--- src/rtl/afifo_read_sched.sv ---
// Read-side scheduler: shares one async-FIFO read port among NReq consumers.
// The port is granted round-robin in bursts of at most BurstLen pops. A burst
// ends early when the owner drops its request or the FIFO stays unpoppable
// for StallMax consecutive cycles. Popped words come out one cycle later,
// tagged with the index of the requester that owned the pop.
module afifo_read_sched #(
   parameter  int Width    = 12,
   parameter  int NReq     = 4,
   parameter  int BurstLen = 8,
   parameter  int StallMax = 16,
   localparam int OwnerW   = $clog2(NReq)
) (
   input  logic              rclk,
   input  logic              dirclr,
   input  logic [Width-1:0]  fifo_rd,
   input  logic              fifo_rempty,
   output logic              fifo_r,
   input  logic [NReq-1:0]   req,
   input  logic [NReq-1:0]   ready,
   output logic [NReq-1:0]   grant,
   output logic [Width-1:0]  dout,
   output logic              dout_valid,
   output logic [OwnerW-1:0] dout_owner,
   output logic              burst_done
);

   localparam int PopW   = $clog2(BurstLen + 1);
   localparam int StallW = $clog2(StallMax + 1);

   // Terminal counts: the exit decision is taken on the cycle that would
   // reach the limit, so neither counter ever wraps.
   localparam logic [PopW-1:0]   POP_LAST   = PopW'(BurstLen - 1);
   localparam logic [StallW-1:0] STALL_LAST = StallW'(StallMax - 1);

   typedef enum logic [1:0] {
      IDLE    = 2'd0,
      BURST   = 2'd1,
      RELEASE = 2'd2
   } state_t;

   state_t              state;
   state_t              state_nxt;
   logic [OwnerW-1:0]   owner;
   logic [OwnerW-1:0]   rr;
   logic [PopW-1:0]     popcnt;
   logic [StallW-1:0]   stallcnt;
   logic [OwnerW-1:0]   winner;
   logic                win_found;
   logic                own_req;
   logic                own_rdy;
   logic                pop;

   assign own_req = req[owner];
   assign own_rdy = ready[owner];

   // A pop needs an active burst, a requesting and ready owner, and data at the head.
   assign pop = (state == BURST) && own_req && own_rdy && !fifo_rempty;

   // Round-robin arbiter: first set request scanning upward from rr+1 with wrap.
   always_comb begin
      // NOTE: every variable written in a combinational block gets a default
      // first, so no path through the block can leave it holding (a latch).
      winner    = '0;
      win_found = 1'b0;
      for (int i = 1; i <= NReq; i++) begin
         if (!win_found && req[(int'(rr) + i) % NReq]) begin
            winner    = OwnerW'((int'(rr) + i) % NReq);
            win_found = 1'b1;
         end
      end
   end

   // State register; dirclr abandons any burst immediately.
   always_ff @(posedge rclk or posedge dirclr) begin
      if (dirclr) begin
         // NOTE: clocked state uses non-blocking assignments so every register
         // samples the pre-edge values, independent of block evaluation order.
         state <= IDLE;
      end else begin
         state <= state_nxt;
      end
   end

   // Next-state logic; a dropped owner request outranks both burst limits.
   always_comb begin
      state_nxt = state;
      unique case (state)
         IDLE: begin
            if (win_found) state_nxt = BURST;
         end
         BURST: begin
            if (!own_req)                    state_nxt = RELEASE;
            else if (pop && popcnt == POP_LAST) state_nxt = RELEASE;
            else if (!pop && stallcnt == STALL_LAST) state_nxt = RELEASE;
         end
         RELEASE: state_nxt = IDLE;
         default: state_nxt = IDLE;
      endcase
   end

   // Outputs decoded from registered state so grant only moves on edges or dirclr.
   always_comb begin
      fifo_r     = pop;
      grant      = '0;
      burst_done = 1'b0;
      if (state == BURST)   grant      = NReq'(1) << owner;
      if (state == RELEASE) burst_done = 1'b1;
   end

   // Burst bookkeeping: owner capture, pop/stall counting, round-robin pointer.
   always_ff @(posedge rclk or posedge dirclr) begin
      if (dirclr) begin
         owner    <= '0;
         rr       <= OwnerW'(NReq - 1);
         popcnt   <= '0;
         stallcnt <= '0;
      end else begin
         unique case (state)
            IDLE: begin
               if (win_found) owner <= winner;
               popcnt   <= '0;
               stallcnt <= '0;
            end
            BURST: begin
               if (pop) begin
                  popcnt   <= popcnt + PopW'(1);
                  stallcnt <= '0;
               end else begin
                  stallcnt <= stallcnt + StallW'(1);
               end
            end
            RELEASE: rr <= owner;
            default: ;
         endcase
      end
   end

   // Return path: popped word and its owner, valid for exactly one cycle.
   always_ff @(posedge rclk or posedge dirclr) begin
      if (dirclr) begin
         dout       <= '0;
         dout_valid <= 1'b0;
         dout_owner <= '0;
      end else begin
         dout_valid <= pop;
         if (pop) begin
            dout       <= fifo_rd;
            dout_owner <= owner;
         end
      end
   end

endmodule

--- config.mk ---
export PLATFORM = asap7
export DESIGN_NAME = afifo_read_sched
export DESIGN_NICKNAME = d
export VERILOG_FILES = /design/src/rtl/afifo_read_sched.sv
export SDC_FILE = /design/constraint.sdc
export NUM_CORES = 1
export LEC_CHECK = 0
export BUFFER_PORTS_ARGS = -buffer_cell BUFx2_ASAP7_75t_R
export CORE_MARGIN = 2
export CORE_UTILIZATION = 42
export CORNER = TC
export CTS_CLUSTER_SIZE = 20
export DETAILED_ROUTE_END_ITERATION = 16
export PLACE_DENSITY = 0.74
export SLEW_MARGIN = 25
export SYNTH_ARGS = -nofsm -noshare
export SYNTH_HDL_FRONTEND = slang
export SYNTH_SLANG_ARGS = --single-unit
--- constraint.sdc ---
# times in ps, capacitances in fF
create_clock -name rclk -period 320 [get_ports rclk]
set_input_delay 16 -clock rclk [delete_from_list [all_inputs] [get_ports rclk]]
set_output_delay 16 -clock rclk [all_outputs]
set_load 1 [all_outputs]
--- asap7_excerpts/config.mk ---
# Some lines of asap7/config.mk
# A value set with ?= is a default, which the design's own settings replace.
export DONT_USE_CELLS          = *x1p*_ASAP7* *xp*_ASAP7*
export DONT_USE_CELLS          += SDF* ICG*
export IO_PLACER_H             ?= M4
export IO_PLACER_V             ?= M5
export PLACE_DENSITY ?= 0.60
export MIN_ROUTING_LAYER       ?= M2
export MIN_CLK_ROUTING_LAYER   ?= M4
export MAX_ROUTING_LAYER       ?= M7
--- asap7_excerpts/tech.lef ---
# Some lines of asap7/lef/asap7_tech_1x_201209.lef
LAYER M1
  TYPE ROUTING ;
  DIRECTION VERTICAL ;
  PITCH 0.036 ;
  WIDTH 0.018 ;
END M1
LAYER M2
  TYPE ROUTING ;
  DIRECTION HORIZONTAL ;
  WIDTH 0.018 ;
  PITCH 0.045 0.036 ;
END M2
LAYER M3
  TYPE ROUTING ;
  DIRECTION VERTICAL ;
  PITCH 0.036 ;
  WIDTH 0.018 ;
END M3
LAYER M4
  TYPE ROUTING ;
  DIRECTION HORIZONTAL ;
  PITCH 0.048 ;
  WIDTH 0.024 ;
END M4
LAYER M5
  TYPE ROUTING ;
  DIRECTION VERTICAL ;
  PITCH 0.048 ;
  WIDTH 0.024 ;
END M5
LAYER M6
  TYPE ROUTING ;
  DIRECTION HORIZONTAL ;
  PITCH 0.064 ;
  WIDTH 0.032 ;
END M6
LAYER M7
  TYPE ROUTING ;
  DIRECTION VERTICAL ;
  PITCH 0.064 ;
  WIDTH 0.032 ;
  TYPE ROUTING ;
  DIRECTION VERTICAL ;
END M7
# Some lines of asap7/lef/asap7sc7p5t_28_R_1x_220121a.lef
SITE asap7sc7p5t
  CLASS CORE ;
  SIZE 0.054 BY 0.270 ;
END asap7sc7p5t
--- asap7_excerpts/setRC.tcl ---
# Some lines of asap7/setRC.tcl
# Resistance in kohm and capacitance in fF, per um of wire. Final timing uses extracted values instead.
set_layer_rc -layer M2 -resistance 4.62311E-02 -capacitance 1.84542E-01
set_layer_rc -layer M3 -resistance 3.63251E-02 -capacitance 1.53955E-01
set_layer_rc -layer M4 -resistance 2.03083E-02 -capacitance 1.89434E-01
set_layer_rc -layer M5 -resistance 1.93005E-02 -capacitance 1.71593E-01
set_layer_rc -layer M6 -resistance 1.18619E-02 -capacitance 1.76146E-01
set_layer_rc -layer M7 -resistance 1.25311E-02 -capacitance 1.47030E-01
set_wire_rc -signal -resistance 3.23151E-02 -capacitance 1.73323E-01
set_wire_rc -clock -resistance 5.13971E-02 -capacitance 1.44549E-01
--- asap7_excerpts/cells.lib ---
/* An excerpt, not the whole library; the values are those that the flow read. It holds, for a
   selection of cell families, the type with the most instances after synthesis (run 1). It also
   covers part of the worst setup path after synthesis (run 1). Delay tables are given for some arcs
   of that path, cut to the rows and columns near its slews and loads. Where several tables fit an
   arc's edges, the slowest sets its delay; tables that set no delay on this path are left out. All
   files have the units and conditions of the first. Everything else is left out. */
/* asap7/lib/NLDM/asap7sc7p5t_AO_RVT_TT_nldm_211120.lib.gz */
library (asap7sc7p5t_AO_RVT_TT_nldm_211120) {
  delay_model : table_lookup;
  capacitive_load_unit (1,ff);
  leakage_power_unit : "1pW";
  time_unit : "1ps";
  voltage_unit : "1V";
  nom_temperature : 25;
  nom_voltage : 0.7;
  operating_conditions (PVT_0P7V_25C) {
    process : 1;
    temperature : 25;
    voltage : 0.7;
  }
  lu_table_template (delay_template_7x7_x1) {
    variable_1 : input_net_transition;
    variable_2 : total_output_net_capacitance;
  }
  cell (AO21x1_ASAP7_75t_R) {
    area : 0.08748;
    leakage_power () {
      value : 121.333;
    }
    pin (Y) {
      direction : output;
      function : "(A1 * A2) + (B)";
      timing () {
        related_pin : "A2";
        timing_sense : positive_unate;
        timing_type : combinational;
        cell_fall (delay_template_7x7_x1) {
          index_1 ("10, 20");
          index_2 ("0.72, 1.44");
          values ( \
            "20.3209, 23.341", \
            "23.3386, 26.3504" \
          );
        }
      }
    }
    pin (A1) {
      direction : input;
      capacitance : 0.556025;
      rise_capacitance : 0.556025;
      fall_capacitance : 0.547479;
    }
    pin (A2) {
      direction : input;
      capacitance : 0.57002;
      rise_capacitance : 0.57002;
      fall_capacitance : 0.56961;
    }
    pin (B) {
      direction : input;
      capacitance : 0.570737;
      rise_capacitance : 0.56451;
      fall_capacitance : 0.570737;
    }
  }
}
/* asap7/lib/NLDM/asap7sc7p5t_INVBUF_RVT_TT_nldm_220122.lib.gz */
library (asap7sc7p5t_INVBUF_RVT_TT_nldm_211120) {
  lu_table_template (delay_template_7x7_x1) {
    variable_1 : input_net_transition;
    variable_2 : total_output_net_capacitance;
  }
  cell (BUFx3_ASAP7_75t_R) {
    area : 0.08748;
    pin (Y) {
      direction : output;
      function : "A";
      timing () {
        related_pin : "A";
        timing_sense : positive_unate;
        timing_type : combinational;
        cell_fall (delay_template_7x7_x1) {
          index_1 ("5, 10, 20, 40");
          index_2 ("2.88, 5.76, 11.52, 23.04");
          values ( \
            "18.8667, 22.6254, 29.2754, 41.9648", \
            "20.5664, 24.3236, 30.9962, 43.6936", \
            "24.2364, 27.9728, 34.4761, 47.1618", \
            "30.5576, 34.4179, 41.1153, 53.6814" \
          );
        }
      }
    }
    pin (A) {
      direction : input;
      capacitance : 0.62959;
      rise_capacitance : 0.62959;
      fall_capacitance : 0.629566;
    }
  }
  cell (INVx1_ASAP7_75t_R) {
    area : 0.04374;
    leakage_power () {
      value : 51.1588;
    }
    pin (Y) {
      direction : output;
      function : "!A";
    }
    pin (A) {
      direction : input;
      capacitance : 0.619928;
      rise_capacitance : 0.619928;
      fall_capacitance : 0.619647;
    }
  }
}
/* asap7/lib/NLDM/asap7sc7p5t_OA_RVT_TT_nldm_211120.lib.gz */
library (asap7sc7p5t_OA_RVT_TT_nldm_211120) {
  lu_table_template (delay_template_7x7_x1) {
    variable_1 : input_net_transition;
    variable_2 : total_output_net_capacitance;
  }
  cell (OAI22x1_ASAP7_75t_R) {
    area : 0.1458;
    pin (Y) {
      direction : output;
      function : "(!A1 * !A2) + (!B1 * !B2)";
      timing () {
        related_pin : "B1";
        timing_sense : negative_unate;
        timing_type : combinational;
        when : "(A1 * A2 * !B2)";
        cell_rise (delay_template_7x7_x1) {
          index_1 ("5, 10, 20");
          index_2 ("0.72, 1.44, 2.88");
          values ( \
            "12.1589, 14.997, 20.6218", \
            "13.4976, 16.3431, 21.9972", \
            "16.0716, 18.9829, 24.6691" \
          );
        }
      }
    }
    pin (A1) {
      direction : input;
      capacitance : 1.07027;
      rise_capacitance : 1.05422;
      fall_capacitance : 1.07027;
    }
    pin (A2) {
      direction : input;
      capacitance : 1.2082;
      rise_capacitance : 1.2082;
      fall_capacitance : 1.20629;
    }
    pin (B1) {
      direction : input;
      capacitance : 0.978748;
      rise_capacitance : 0.977069;
      fall_capacitance : 0.978748;
    }
    pin (B2) {
      direction : input;
      capacitance : 1.12179;
      rise_capacitance : 1.12179;
      fall_capacitance : 1.1063;
    }
  }
}
/* asap7/lib/NLDM/asap7sc7p5t_SEQ_RVT_TT_nldm_220123.lib */
library (asap7sc7p5t_SEQ_RVT_TT_nldm_220123) {
  lu_table_template (delay_template_7x7) {
    variable_1 : input_net_transition;
    variable_2 : total_output_net_capacitance;
  }
  cell (DFFASRHQNx1_ASAP7_75t_R) {
    area : 0.37908;
    leakage_power () {
      value : 288.555;
    }
    pin (QN) {
      direction : output;
      function : "IQN";
      timing () {
        related_pin : "CLK";
        timing_sense : non_unate;
        timing_type : rising_edge;
        cell_fall (delay_template_7x7) {
          index_1 ("5, 10");
          index_2 ("2.88, 5.76, 11.52");
          values ( \
            "67.2161, 80.6453, 102.26", \
            "68.9454, 82.3745, 103.994" \
          );
        }
      }
    }
    pin (CLK) {
      direction : input;
      capacitance : 0.462899;
      rise_capacitance : 0.462899;
      fall_capacitance : 0.461096;
    }
    pin (D) {
      direction : input;
      capacitance : 0.561679;
      rise_capacitance : 0.561679;
      fall_capacitance : 0.558755;
    }
    pin (RESETN) {
      direction : input;
      capacitance : 0.73979;
      rise_capacitance : 0.73979;
      fall_capacitance : 0.737324;
    }
    pin (SETN) {
      direction : input;
      capacitance : 1.07945;
      rise_capacitance : 1.07724;
      fall_capacitance : 1.07945;
    }
    ff (IQN,IQNN) {
      clear : "!SETN";
      clocked_on : "CLK";
      next_state : "!D";
      preset : "!RESETN";
    }
  }
}
/* asap7/lib/NLDM/asap7sc7p5t_SIMPLE_RVT_TT_nldm_211120.lib.gz */
library (asap7sc7p5t_SIMPLE_RVT_TT_nldm_211120) {
  lu_table_template (delay_template_7x7_x1) {
    variable_1 : input_net_transition;
    variable_2 : total_output_net_capacitance;
  }
  cell (AND2x2_ASAP7_75t_R) {
    area : 0.08748;
    pin (Y) {
      direction : output;
      function : "(A * B)";
      timing () {
        related_pin : "A";
        timing_sense : positive_unate;
        timing_type : combinational;
        cell_fall (delay_template_7x7_x1) {
          index_1 ("20, 40, 80, 160");
          index_2 ("1.44, 2.88, 5.76");
          values ( \
            "25.4196, 28.5315, 33.8085", \
            "32.0602, 35.2617, 40.5906", \
            "42.0096, 45.4473, 51.0381", \
            "56.0245, 59.8294, 65.762" \
          );
        }
      }
    }
    pin (A) {
      direction : input;
      capacitance : 0.483326;
      rise_capacitance : 0.483326;
      fall_capacitance : 0.470103;
    }
    pin (B) {
      direction : input;
      capacitance : 0.526322;
      rise_capacitance : 0.526025;
      fall_capacitance : 0.526322;
    }
  }
}
# Cells and area after synthesis (run 1), for the excerpt's cell types
synth_cell_usage:
  columns: ["cell_type", "count", "total_area_um2"]
  rows:
  - ["INVx1", 33, 1.443]
  - ["DFFASRHQNx1", 30, 11.372]
  - ["AO21x1", 27, 2.362]
  - ["AND2x2", 6, 0.525]
  - ["OAI22x1", 2, 0.292]
  - ["BUFx3", 2, 0.175]
  - ["other types (20)", 79, 7.844]
  - ["all cells", 179, 24.013]

# Slew, load and delay along the worst setup path after synthesis (run 1)
# Ideal clock, no wire load.
synth_launch:
  path_type: "register -> register"
  launch_clk_at_ps: 0.0
synth_path_arcs:
  columns: ["cell_type", "pins", "edge_in_out", "input_transition_ps", "load_cap_fF", "arc_delay_ps", "out_arrival_ps"]
  rows:
  - ["DFFASRHQNx1", "CLK -> QN", "rise -> fall", 0.0, 4.64, 73.7, 73.7]
  - ["AND2x2", "A -> Y", "fall -> fall", 49.3, 0.57, 32.4, 106.1]
  - ["AO21x1", "B -> Y", "fall -> fall", 8.6, 0.56, 21.0, 127.1]
  - ["AO22x2", "A2 -> Y", "fall -> fall", 9.2, 2.67, 30.0, 157.2]
  - ["BUFx3", "A -> Y", "fall -> fall", 15.7, 5.96, 26.6, 183.8]
  - ["AO21x1", "A2 -> Y", "fall -> fall", 18.0, 0.63, 22.3, 206.2]
  - ["BUFx3", "A -> Y", "fall -> fall", 9.6, 5.43, 23.7, 229.9]
  - ["OA21x2", "A1 -> Y", "fall -> fall", 16.8, 0.98, 25.7, 255.6]
  - ["OAI22x1", "B1 -> Y", "fall -> rise", 9.8, 0.56, 12.8, 268.4]
synth_capture:
  arrival_time_ps: 268.4
  t_required_ps: 292.4
  slack_ps: 24.0

==> results of run 1 <==
-- worst max-delay path, cell delays in order, from the launching register on --
cell and delay, ps:
DFFASRHQNx1 86, AND2x2 34, AO21x1 22, AO32x2 42, NAND2x2 22, INVx4 12, BUFx2 21
-- worst paths after layout --
kind | from | end | slack, ps
max | owner[0] | fifo_r | 13
min | req[3] | owner[1] | 13
max reg2reg | owner[0] | dout_owner[0] | 14
min reg2reg | stallcnt[4] | stallcnt[4] | 60
max in group asynchronous | dirclr | stallcnt[3] | 212
min in group asynchronous | dirclr | dout[5] | 13
-- synthesized netlist by cell type (all sizes together) --
cell / number / area, um2
OA211: 3 / 0.350
AOI21: 1 / 0.117
NOR2: 9 / 0.787
AO32: 6 / 0.700
AO22: 1 / 0.146
OR3: 5 / 0.437
INV: 36 / 1.65
BUF: 7 / 0.612
NAND2: 7 / 0.671
AND4: 1 / 0.102
OAI22: 2 / 0.292
OA21: 22 / 2.25
OR4: 2 / 0.204
AO21: 27 / 2.36
TIEHI: 1 / 0.0437
AND2: 6 / 0.525
OAI21: 5 / 0.583
OR2: 2 / 0.175
AOI221: 1 / 0.204
AND3: 5 / 0.437
DFFASRHQN: 30 / 11.4
-- cell type report --
cell class / instances / area [um2] / area share
timing repair buffer: 78 / 5.83 / 0.177
tap: 54 / 1.57 / 0.0478
sequential: 30 / 11.4 / 0.345
clock buffer: 7 / 0.744 / 0.0226
multi-input combinational: 105 / 10.4 / 0.314
inverter: 36 / 1.65 / 0.0500
tie: 30 / 1.31 / 0.0399
clock inverter: 1 / 0.0875 / 0.00266
-- where the power goes --
part / internal, mW / leakage, nW / total (mW) / switching (mW)
sequential: 0.167 / 5.12 / 0.196 / 0.0293
combinational: 0.167 / 16.7 / 0.323 / 0.156
clock: 0.0408 / 0.989 / 0.0820 / 0.0413
-- metrics by stage --
stage / area [um2] / std cells
final: 32.9 / 341
after global placement: 30.0 / 305
after floorplan: 25.3 / 208
after CTS: 32.6 / 338
after detailed placement: 30.0 / 305
after global routing: 32.9 / 341
-- sequential cells by signal, summed over array words and instances, names as in the netlist --
signal / cells
stallcnt: 5
owner: 2
state: 2
dout: 12
popcnt: 4
dout_owner: 2
dout_valid: 1
rr: 2
-- cells by family after synthesis --
logic type / after synthesis / share of synthesized area
AO/OA/AOI/OAI: 68 / 0.291
buffers and inverters: 43 / 0.0941
AND/OR/NAND/NOR: 37 / 0.139
flip-flops: 30 / 0.474
other: 1 / 0.00182
-- layer usage --
layer	share of wire	routed length [um]	GRT usage	up-vias
M1	-	-	-	780
M2	0.37	211	0.105	1077
M3	0.48	272	0.105	100
M4	0.076	43	0.0186	33
M5	0.066	37	0.0215	2
M6	0	0	0	0
M7	0	0	0	-
-- what timing repair did --
item,4_1_cts,5_1_grt
gates resized for setup,0,1
setup endpoints to repair,0,1
hold endpoints to repair,27,0
setup buffers,0,3
hold buffers,25,0
==> out/summary.md, run 1 <==
The run gives 291 ps as the signal arrival time at the worst endpoint. The analysis attributes to cell leakage a power of 22.8 nW. The congestion estimate from routability-driven global placement came to 0.539. During I/O placement, the number of pins put on the boundary was 44.

Once detailed placement completed, the half-perimeter wirelength came to 412 um. The post-detailed-route via-to-cell ratio was 5.84; the worst-margin pin slew was 159 ps. Number of nets with antenna violations after detailed routing: 0. The clock drives 30 sinks. The worst register-to-register path has a depth of 7.

The relative slew slack is 0.503. In this run the core area contains 27 standard-cell rows. Utilization of the core after routing: 0.602.

The run gives 0.439 as the initial core utilization. Before CTS, the worst setup slack after placement is 23.9 ps. The sequential cell area fraction in the yosys report is 0.474, and the register bit count reported by yosys is 30. The tools report the kind of launch point of the worst setup path as a flip-flop. Iteration count of the initial detailed-routing pass: 2. Count of final hold-check violations: 0. The run gives 0 as the number of max-slew violations in the final report. Counting instances, the worst hold path has a depth of 4.

For the data required time of the critical path, the log shows 304 ps. The setup TNS was 0 ps; the largest net degree at the start of global routing was 19. The die outline area was 134 um2. The period utilization works out to 0.958. The run gives 1992 as the via total after detailed routing. The area growth from synthesis to layout is 37.1%. Setup slack closes at 13.4 ps.

The power per cell area is 18300 nW/um2, and the global-route usage over all layers is 0.0512. Fill cell total of the finished layout: 319. The count of input and output buffers was 43; the per-cell routed wire length was 1.65 um.

The clock arrives with 4.23 ps of skew. Derived from the worst setup path, the maximum achievable clock frequency is 3260 MHz. The tree is rooted in a BUFx2. The number of failing setup endpoints in the final timing report was 0; the CTS H-tree depth was 2.

The detailed router finished its first iteration with 61 violations. The first global-routing pass estimated 885 um of wire. Each instance of the synthesized netlist takes up on average 0.134 um2. The most common cell after layout, fill and taps aside is BUFx2. The maximum fanout along the worst path is 8.

The synthesized cell area is 24.0 um2. The flow ran to the end, and the final reports show no timing, DRC or antenna violations. The fraction of final layout cells sized beyond drive strength 1 was 0.436; the die height was 11.6 um.

For this block, the routed nets add up to 564 um of wire. The worst hold path belongs to the class input pin to flip-flop. The worst setup path is captured at an output port. The critical path in this run is classified as flip-flop to output port. The register clock-pin slew on the reported worst setup and hold paths was 30 ps. Setup repair after global routing left no endpoint under its margin.

The area of the core is 54.7 um2. The clock reaches the later pin of the worst-skew pair after 52 ps. The number of maximum-capacitance violations is 0, and the gate count of the mapped netlist is 179. IR analysis of the VDD net gives a maximum drop of 3.80 mV. In the layout the commonest cells are 73 x BUFx2, 33 x INVx1, 30 x DFFASRHQNx1, 30 x TIEHIx1, 27 x AO21x1. In the routed design, unresolved DRC markers number 0.

The logs give 5 for the total CTS buffers and 0.601 mW for the post-route total power. TritonCTS built the clock tree. The run gives 2 as the maximum count of clock buffers along a single path. The floorplan step set the die width to 11.6 um. In this run, distinct cell masters in the synthesized netlist total 26. The number of global-route vias before repair was 1898. Final hold analysis gives a worst-case slack of 12.7 ps.

The number of warnings issued by yosys is 1, and the final critical path time including I/O delays and setup is 307 ps. For the overall overflow remaining after global route, the log shows 0. At the end of the flow, the number of nets in the layout was 309. The repair_antennas step left the layout with diodes totalling 0.
No activity file was read; power rests on OpenSTA's default activity.
==> run 2: changes to the inputs <==
Settings changed: REMOVE_ABC_BUFFERS from default to 1.
Clock period 320 ps to 390 ps, I/O delays scaled along.
==> out/summary.md, run 2 (synthesis results as in run 1) <==
In the layout the commonest cells are 66 x BUFx2, 33 x INVx1, 30 x DFFASRHQNx1, 30 x TIEHIx1, 27 x AO21x1. For the area of the core, the log shows 54.7 um2 (unchanged). In the final layout, the registers with the most flip-flops are dout (12), stallcnt (5), popcnt (4).

The sequential fraction of design power was 0.340 (+0.013); the number of nets with antenna violations after detailed routing was 0 (unchanged). Initial core utilization: 0.439 (unchanged). The library cell contributing the largest single delay on the critical path was DFFASRHQNx1. Kind of launch point of the worst setup path: a flip-flop. The final setup skew came out at 4.69 ps (+0.458 ps). For the signal arrival time at the worst endpoint, the log shows 349 ps (+59 ps).

The area growth from synthesis to layout is 32.4%. The library cell used most frequently in the layout, excluding fill and tap cells, is BUFx2. The number of failing setup endpoints in the final timing report is 0 (unchanged), and the routability congestion estimate from global placement is 0.551 (+2.2%). The maximum fanout along the worst path came out at 20 (+12). The setup TNS is 0 ps (unchanged). The run gives 1654 (-13%) as the number of global-route vias before repair. TritonCTS built the clock tree. The total CTS buffers is 5 (unchanged), and the number of flip-flops in the largest register is 12 (unchanged).

The logs give 2 (unchanged) for the maximum count of clock buffers along a single path and 21.2 nW (-7.1%) for the leakage power. The relative slew slack was 0.578 (+0.0746). Die outline area: 134 um2 (unchanged). The run gives 31 (-49%) as the initial detailed-routing violation count.

The CTS root buffer is BUFx2. The iteration count of the initial detailed-routing pass was 2 (unchanged). The final critical path time including I/O delays and setup is 369 ps. Insertion delay to the later sink of the worst-skew pair: 51 ps (about the same). The run gives 0 (unchanged) as the number of maximum-capacitance violations. The run gives 27 (unchanged) as the number of placement rows. The logs give 0 (unchanged) for the count of final hold-check violations and 798 um (-9.8%) for the first-pass GRT wire length. Number of buffers inserted by post-CTS setup repair: 0 (unchanged). The number of sinks handled by clock tree synthesis came out at 30 (unchanged). For the internal reg-to-reg setup slack, the log shows 55 ps (+41 ps). The layout net count is 295 (-4.5%). The kind of cell with the highest combined delay along the critical path is simple AND/OR/NAND/NOR gates.

Walking the worst path, the cells encountered are AND2x2 -> AO21x1 -> AO22x2 -> NAND2x2 -> INVx4 -> BUFx2. The data required time of the critical path was 371 ps (+67 ps); the width of the die was 11.6 um (unchanged). The die height was 11.6 um (unchanged).

The CTS H-tree depth was 2 (unchanged). Delay of the slowest critical-path stage: 86 ps (about the same). Register clock-pin slew on the reported worst setup and hold paths: 31 ps (about the same). The category of the critical setup timing path is flip-flop to output port.

The tools report the post-detailed-route DRC marker count as 0 (unchanged). In this run the worst hold path is classified as input pin to flip-flop. For the clock share of power, the log shows 0.141 (+0.005). The run finished with clean final reports. The element type at the critical path end is an output port.

The count of input and output buffers works out to 43 (unchanged). The number of buffer and inverter stages on the critical path was 2 (unchanged); the number of max-slew violations in the final report was 0 (unchanged). The post-detailed-route via-to-cell ratio is 5.80 (-0.80%).

The fraction of power spent switching nets is 0.374 (-0.00288), and the timing-limited maximum frequency is 2710 MHz. The HPWL after detailed placement is 388 um (-5.8%), and the sum of routed wire length over all layers is 512 um (-9.2%). The power per cell area was 15000 nW/um2 (-18%); the utilization of the core after routing was 0.581 (-0.0205). The worst voltage drop across the vdd grid was 2.77 mV (-27%). Setup repair after global routing left no endpoint under its margin.

The tools report the largest net degree at the start of global routing as 21 (+2). The antenna diode instance count came out at 0 (unchanged). Internal power component: 0.299 mW (-20%).

Global-route usage over all layers: 0.0452 (-0.00600). Combinational share of power: 0.519 (-0.018). The overall overflow remaining after global route is 0 (unchanged), and the fraction of final layout cells sized beyond drive strength 1 is 0.403 (-0.0326).

The tools report the switching power as 0.179 mW (-21%). The run gives 44 (unchanged) as the number of top-level pins. The period utilization is 0.946. The worst-margin pin slew was 135 ps (-23.9 ps). Register bank with the most flops: dout. The via total after detailed routing came out at 1895 (-4.9%).

Per-cell routed wire length: 1.57 um (-5.3%).
-- run 2: cell types whose count changed in the layout (fill, tap and decap cells not counted) --
cell,change
INVx4,-1
AO32x2,-1
BUFx10,+1
BUFx2,-7
INVx3,+1
BUFx3,-7
BUFx8,-1
AO32x1,+1
-- run 2: path summary, 6_finish.rpt --
check / cells after the start / start / end
worst max-delay path: 6 / owner[0] / fifo_r
worst min-delay path: 3 / fifo_rd[10] / dout[10]
worst min register to register: 1 / stallcnt[4] / stallcnt[4]
min in group asynchronous: 3 / dirclr / popcnt[2]
max in group asynchronous: 4 / dirclr / state[1]
worst max register to register: 6 / owner[0] / popcnt[2]
-- run 2: power groups by stage --
stage / Sequential, mW / Clock, mW / Combinational [mW]
detailed placement: 0.166 / 0 / 0.246
global route: 0.165 / 0.0713 / 0.263
global placement: 0.165 / 0 / 0.246
finish: 0.163 / 0.0675 / 0.248
floorplan: 0.166 / 0 / 0.184
CTS: 0.163 / 0.0689 / 0.250
-- run 2: final cells by class --
class / instances / area (um2)
Tie cell: 30 / 1.31
Clock buffer: 7 / 0.773
Fill cell: 312 / 22.9
Inverter: 36 / 1.65
Clock inverter: 1 / 0.0729
Timing Repair Buffer: 64 / 4.71
Multi-Input combinational cell: 105 / 10.3
Sequential cell: 30 / 11.4
Tap cell: 54 / 1.57
-- run 2: what timing repair did --
action,CTS,global route
gates resized for setup,0,0
hold buffers,13,5
setup endpoints to repair,0,0
endpoints found under the hold margin,24,5
-- run 2: metal layers --
layer | up-vias | wire length, um | global-route usage
M7 | - | 0 | 0
M6 | 0 | 0 | 0
M5 | 0 | 32 | 0.0188
M4 | 27 | 40 | 0.0183
M3 | 97 | 225 | 0.0816
M2 | 1019 | 213 | 0.104
M1 | 752 | - | -
-- run 2: per-stage QoR --
step	cells	worst slack [ps]	instance area [um2]	total power, mW	hold slack (ps)
2_1_floorplan	201	54.1	24.7	0.350	30.2
3_3_place_gp	301	66.7	29.6	0.411	46.8
3_5_place_dp	301	62.0	29.6	0.412	46.8
4_1_cts	322	21.0	31.4	0.481	1.39
5_1_grt	327	4.81	31.8	0.499	0.0988
6_report	327	21.2	31.8	0.478	3.29
-- run 2: worst register-to-register path, stage by stage, from the launching register on --
cell,delay [ps]
DFFASRHQNx1,86
AND2x2,34
AO21x1,22
AO22x2,50
NAND2x2,62
AO21x1,37
AO32x1,27
==> run 3: changes to the inputs <==
Settings changed: ABC_AREA from default to 1, CTS_BUF_LIST from default to BUFx4_ASAP7_75t_R, GPL_TIMING_DRIVEN from default to 0, PLACE_DENSITY 0.74 to 0.72.
==> out/summary.md, run 3 <==
The fill cell total of the finished layout was 414 (+33%). CTS placed an instance of BUFx4 at the clock tree root. For the number of placed instances, taps included, the log shows 361 (+20%). The leakage power was 26.4 nW (+24%); the sum of routed wire length over all layers was 580 um (+13%).

The critical path is of the flip-flop to output port type. The run gives 371 ps (about the same) as the data required time of the critical path. For the insertion delay to the later sink of the worst-skew pair, the log shows 55 ps (+4 ps). The number of warnings issued by yosys was 1 (unchanged); the fraction of final layout cells sized beyond drive strength 1 was 0.331 (-0.0716).

For the relative slew slack, the log shows 0.514 (-0.0636). The number of global-route vias before repair is 2054 (+24%), and the internal reg-to-reg setup slack is 28 ps (-27 ps). The tools report the number of max-slew violations in the final report as 0 (unchanged). The logic depth of the worst register-to-register path is 8 (+2), and the total CTS buffers is 5 (unchanged). The timing-limited maximum frequency is 2760 MHz (+1.7%).

The maximum fanout along the worst path works out to 9 (-55%). The clock share of power is 0.102 (-0.039), and the die height is 12.7 um (+9.4%). For hold timing, the worst endpoint is dout[9]. The beginning of the worst register-to-register path was state[1].

Kind of launch point of the worst setup path: a flip-flop. The number of placement rows came out at 31 (+15%). Leaving out fill and tap cells, the most frequent cells in the layout are 64 x BUFx2, 38 x INVx1, 33 x NOR2x1.

The run gives 0.297 mW (-0.78%) as the internal power component. The run gives 252 um (+12%) as the M3 routed wirelength. The M2 wire length is 237 um (+11%), and the xor/xnor share of the synthesized area is 0.0306 (+0.0306).

The simple-gate area share of the yosys netlist is 0.301 (+0.162), and the overall overflow remaining after global route is 0 (unchanged). The tools report the global-route usage over all layers as 0.0463 (+0.00104). The number of top-level pins came out at 44 (unchanged).

The number of nets with antenna violations after detailed routing was 0 (unchanged). The iteration count of the initial detailed-routing pass is 2 (unchanged). The proportion of netlist area held by the largest area contributor was 0.362 (-0.112). Signal routing reaches up to M5. The synthesized area per cell was 0.134 um2 (-0.24%); the initial detailed-routing violation count was 42 (+35%). The post-detailed-route via-to-cell ratio was 5.37 (-7.4%). The commonest register cell after synthesis was DFFASRHQNx1. The tools report the count of final hold-check violations as 0 (unchanged). The worst-margin pin slew was 155 ps (+20.4 ps); the post-detailed-route DRC marker count was 0 (unchanged). The flow ran to the end, and the final reports show no timing, DRC or antenna violations. Most area-hungry cell type in the Yosys netlist: DFFASRHQNx1. The routability congestion estimate from global placement is 0.540 (-1.9%).

Register bit count reported by yosys: 30 (unchanged). The tools report the critical hold path startpoint as fifo_rd[9]. Switching power: 0.273 mW (+53%).

Placement-stage cell area: 36.2 um2 (+22%). The width of the die was 12.7 um (+9.4%). The share of synthesized flip-flops with an asynchronous set or reset is 1.00 (unchanged), and the number of sinks handled by clock tree synthesis is 30 (unchanged). The logs give 2 (unchanged) for the maximum count of clock buffers along a single path and 0.332 (-0.008) for the sequential fraction of design power. Fraction of power spent switching nets: 0.479 (+0.105). The post-synthesis adder-cell area fraction works out to 0 (unchanged). For the combinational share of power, the log shows 0.566 (+0.047). Combinational family with the most area after synthesis: simple AND/OR/NAND/NOR gates. Initial core utilization: 0.438 (-0.00123). Counting flops per register, the top entry is dout.

The antenna diode instance count was 0 (unchanged); the number of failing setup endpoints in the final timing report was 0 (unchanged). The largest net degree at the start of global routing was 31 (+48%). The cell count of the worst hold path was 4 (+1); the CTS H-tree depth was 2 (unchanged).

Ranked by instance count, the synthesized netlist is headed by 39 x INVx1, 33 x NOR2x1, 31 x NAND2x1. The routed wire length on M4 came out at 62 um (+55%). The run gives 394 (+20%) as the final non-filler cell total. TritonCTS built the clock tree.

The run gives 235 (+31%) as the gate count of the mapped netlist. The most common cell after layout, fill and taps aside is BUFx2. The period utilization was 0.929 (-0.0161); the cell area after layout was 38.9 um2 (+22%).

The signal arrival time at the worst endpoint was 343 ps (-6 ps). The worst voltage drop across the vdd grid is 2.94 mV (+5.9%), and the via total after detailed routing is 2114 (+12%). The most used standard cell by instance count after synthesis was INVx1. Fraction of the mapped netlist area in compound gates: 0.192 (-0.0995). The largest registers in the layout are dout (12), stallcnt (5), popcnt (4).

The layout net count is 354 (+20%), and the count of unique library cells instantiated by Yosys is 30 (+15%). In this run the worst hold path is classified as input pin to flip-flop. The synthesis-to-finish area growth works out to 23.6%. The power per cell area is 14700 nW/um2 (-2.4%).

STA classifies the critical path endpoint as an output port. For the number of maximum-capacitance violations, the log shows 0 (unchanged). Setup repair after global routing left no endpoint under its margin. The register clock-pin slew on the reported worst setup and hold paths is 20 ps (-10 ps), and the die outline area is 160 um2 (+20%). The pre-CTS worst setup slack is -16.3 ps (-78.4 ps). The endpoint identified for the worst register-to-register timing path is dout[6]. The first-pass GRT wire length is 982 um (+23%). The final setup skew is 3.24 ps (-1.45 ps), and the count of input and output buffers is 43 (unchanged). The per-cell routed wire length was 1.47 um (-6.0%); the count of instances resized after the clock tree is built was 0 (unchanged).

The post-layout worst setup margin is 27.5 ps (+6.29 ps), and the HPWL after detailed placement is 438 um (+13%). The synthesized cell area was 31.4 um2 (+31%); the sequential cell area fraction in the yosys report was 0.362 (-0.112). Ranked by total cell area, the synthesized netlist is headed by DFFASRHQNx1 36%, NOR2x1 9.2%, NAND2x1 8.6%. The number of flip-flops in the largest register is 12 (unchanged). The area of the core came out at 71.9 um2 (+31%).

The final critical path time including I/O delays and setup was 362 ps (-6.29 ps).
-- run 3: cell types whose count changed after synthesis, sizes merged, moves of 4 or more --
| cell | before | now |
|---|---|---|
| AO21 | 27 | 5 |
| XOR2 | 0 | 4 |
| AND3 | 5 | 1 |
| NAND3 | 0 | 4 |
| INV | 36 | 43 |
| AND2 | 6 | 11 |
| NOR2 | 9 | 39 |
| OA21 | 22 | 2 |
| AO32 | 6 | 0 |
| NAND2 | 7 | 36 |
| OAI21 | 5 | 18 |
| OR3 | 5 | 1 |
| AOI21 | 1 | 22 |
-- run 3: final cells by class --
| cell class | count | area (um2) | area share |
|---|---|---|---|
| clock buffers | 5 | 0.510 | 0.0131 |
| clock inverters | 3 | 0.190 | 0.00488 |
| inverters | 43 | 2.13 | 0.0548 |
| multi-input cells | 154 | 16.5 | 0.426 |
| flip-flops and latches | 30 | 11.4 | 0.293 |
| well taps | 62 | 1.81 | 0.0465 |
| tie cells | 30 | 1.31 | 0.0338 |
| repair buffers | 67 | 4.99 | 0.128 |
-- run 3: worst max path at each step --
| stage | start | end | slack [ps] |
|---|---|---|---|
| after floorplan | owner[0] | popcnt[3] | 19 |
| final | state[1] | fifo_r | 28 |
| after global routing | state[1] | fifo_r | 11 |
| after global placement | owner[0] | fifo_r | -19 |
| after CTS | state[1] | fifo_r | 26 |
| after detailed placement | owner[0] | fifo_r | -16 |
-- run 3: power groups by stage --
| stage | combinational, mW | sequential (mW) | clock (mW) |
|---|---|---|---|
| 6_report | 0.323 | 0.189 | 0.0584 |
| 5_1_grt | 0.344 | 0.193 | 0.0629 |
| 4_1_cts | 0.327 | 0.190 | 0.0594 |
| 3_5_place_dp | 0.308 | 0.200 | 0 |
| 3_3_place_gp | 0.305 | 0.199 | 0 |
| 2_1_floorplan | 0.251 | 0.194 | 0 |
-- run 3: worst max-delay path, stage by stage, from the launching register on --
cell and delay, ps:
DFFASRHQNx1 108, INVx4 30, NOR2x2 28, INVx2 21
AOI21x1 41, NAND2x2 16, INVx1 19, BUFx2 23
-- run 3: what timing repair did --
item | in CTS | in global routing
endpoints found under the hold margin | 40 | 2
setup buffers | 3 | 0
hold buffers | 19 | 2
setup endpoints to repair | 12 | 0
-- run 3: per-layer routing --
layer / GRT usage / vias up
M1: - / 883
M4: 0.0183 / 16
M7: 0 / -
M2: 0.108 / 1116
M6: 0 / 0
M5: 0.0210 / 0
M3: 0.0811 / 99
-- run 3: cells by family (layout without fill, tap and decap cells) --
family | count (synthesis) | count (layout)
other cells | 1 | 30
flops | 30 | 30
buf+inv | 51 | 118
simple gates | 95 | 96
compound gates | 52 | 52
xor+xnor | 6 | 6
-- run 3: metrics by stage --
step / TNS (ps) / hold slack [ps] / util / total power [mW]
after detailed placement: -88.1 / 43.8 / 0.504 / 0.507
after global routing: 0 / 0.800 / 0.541 / 0.599
after global placement: -96.6 / 43.6 / 0.504 / 0.504
after floorplan: 0 / 23.0 / - / 0.444
final: 0 / 2.01 / 0.541 / 0.571
after CTS: 0 / 1.04 / 0.539 / 0.576
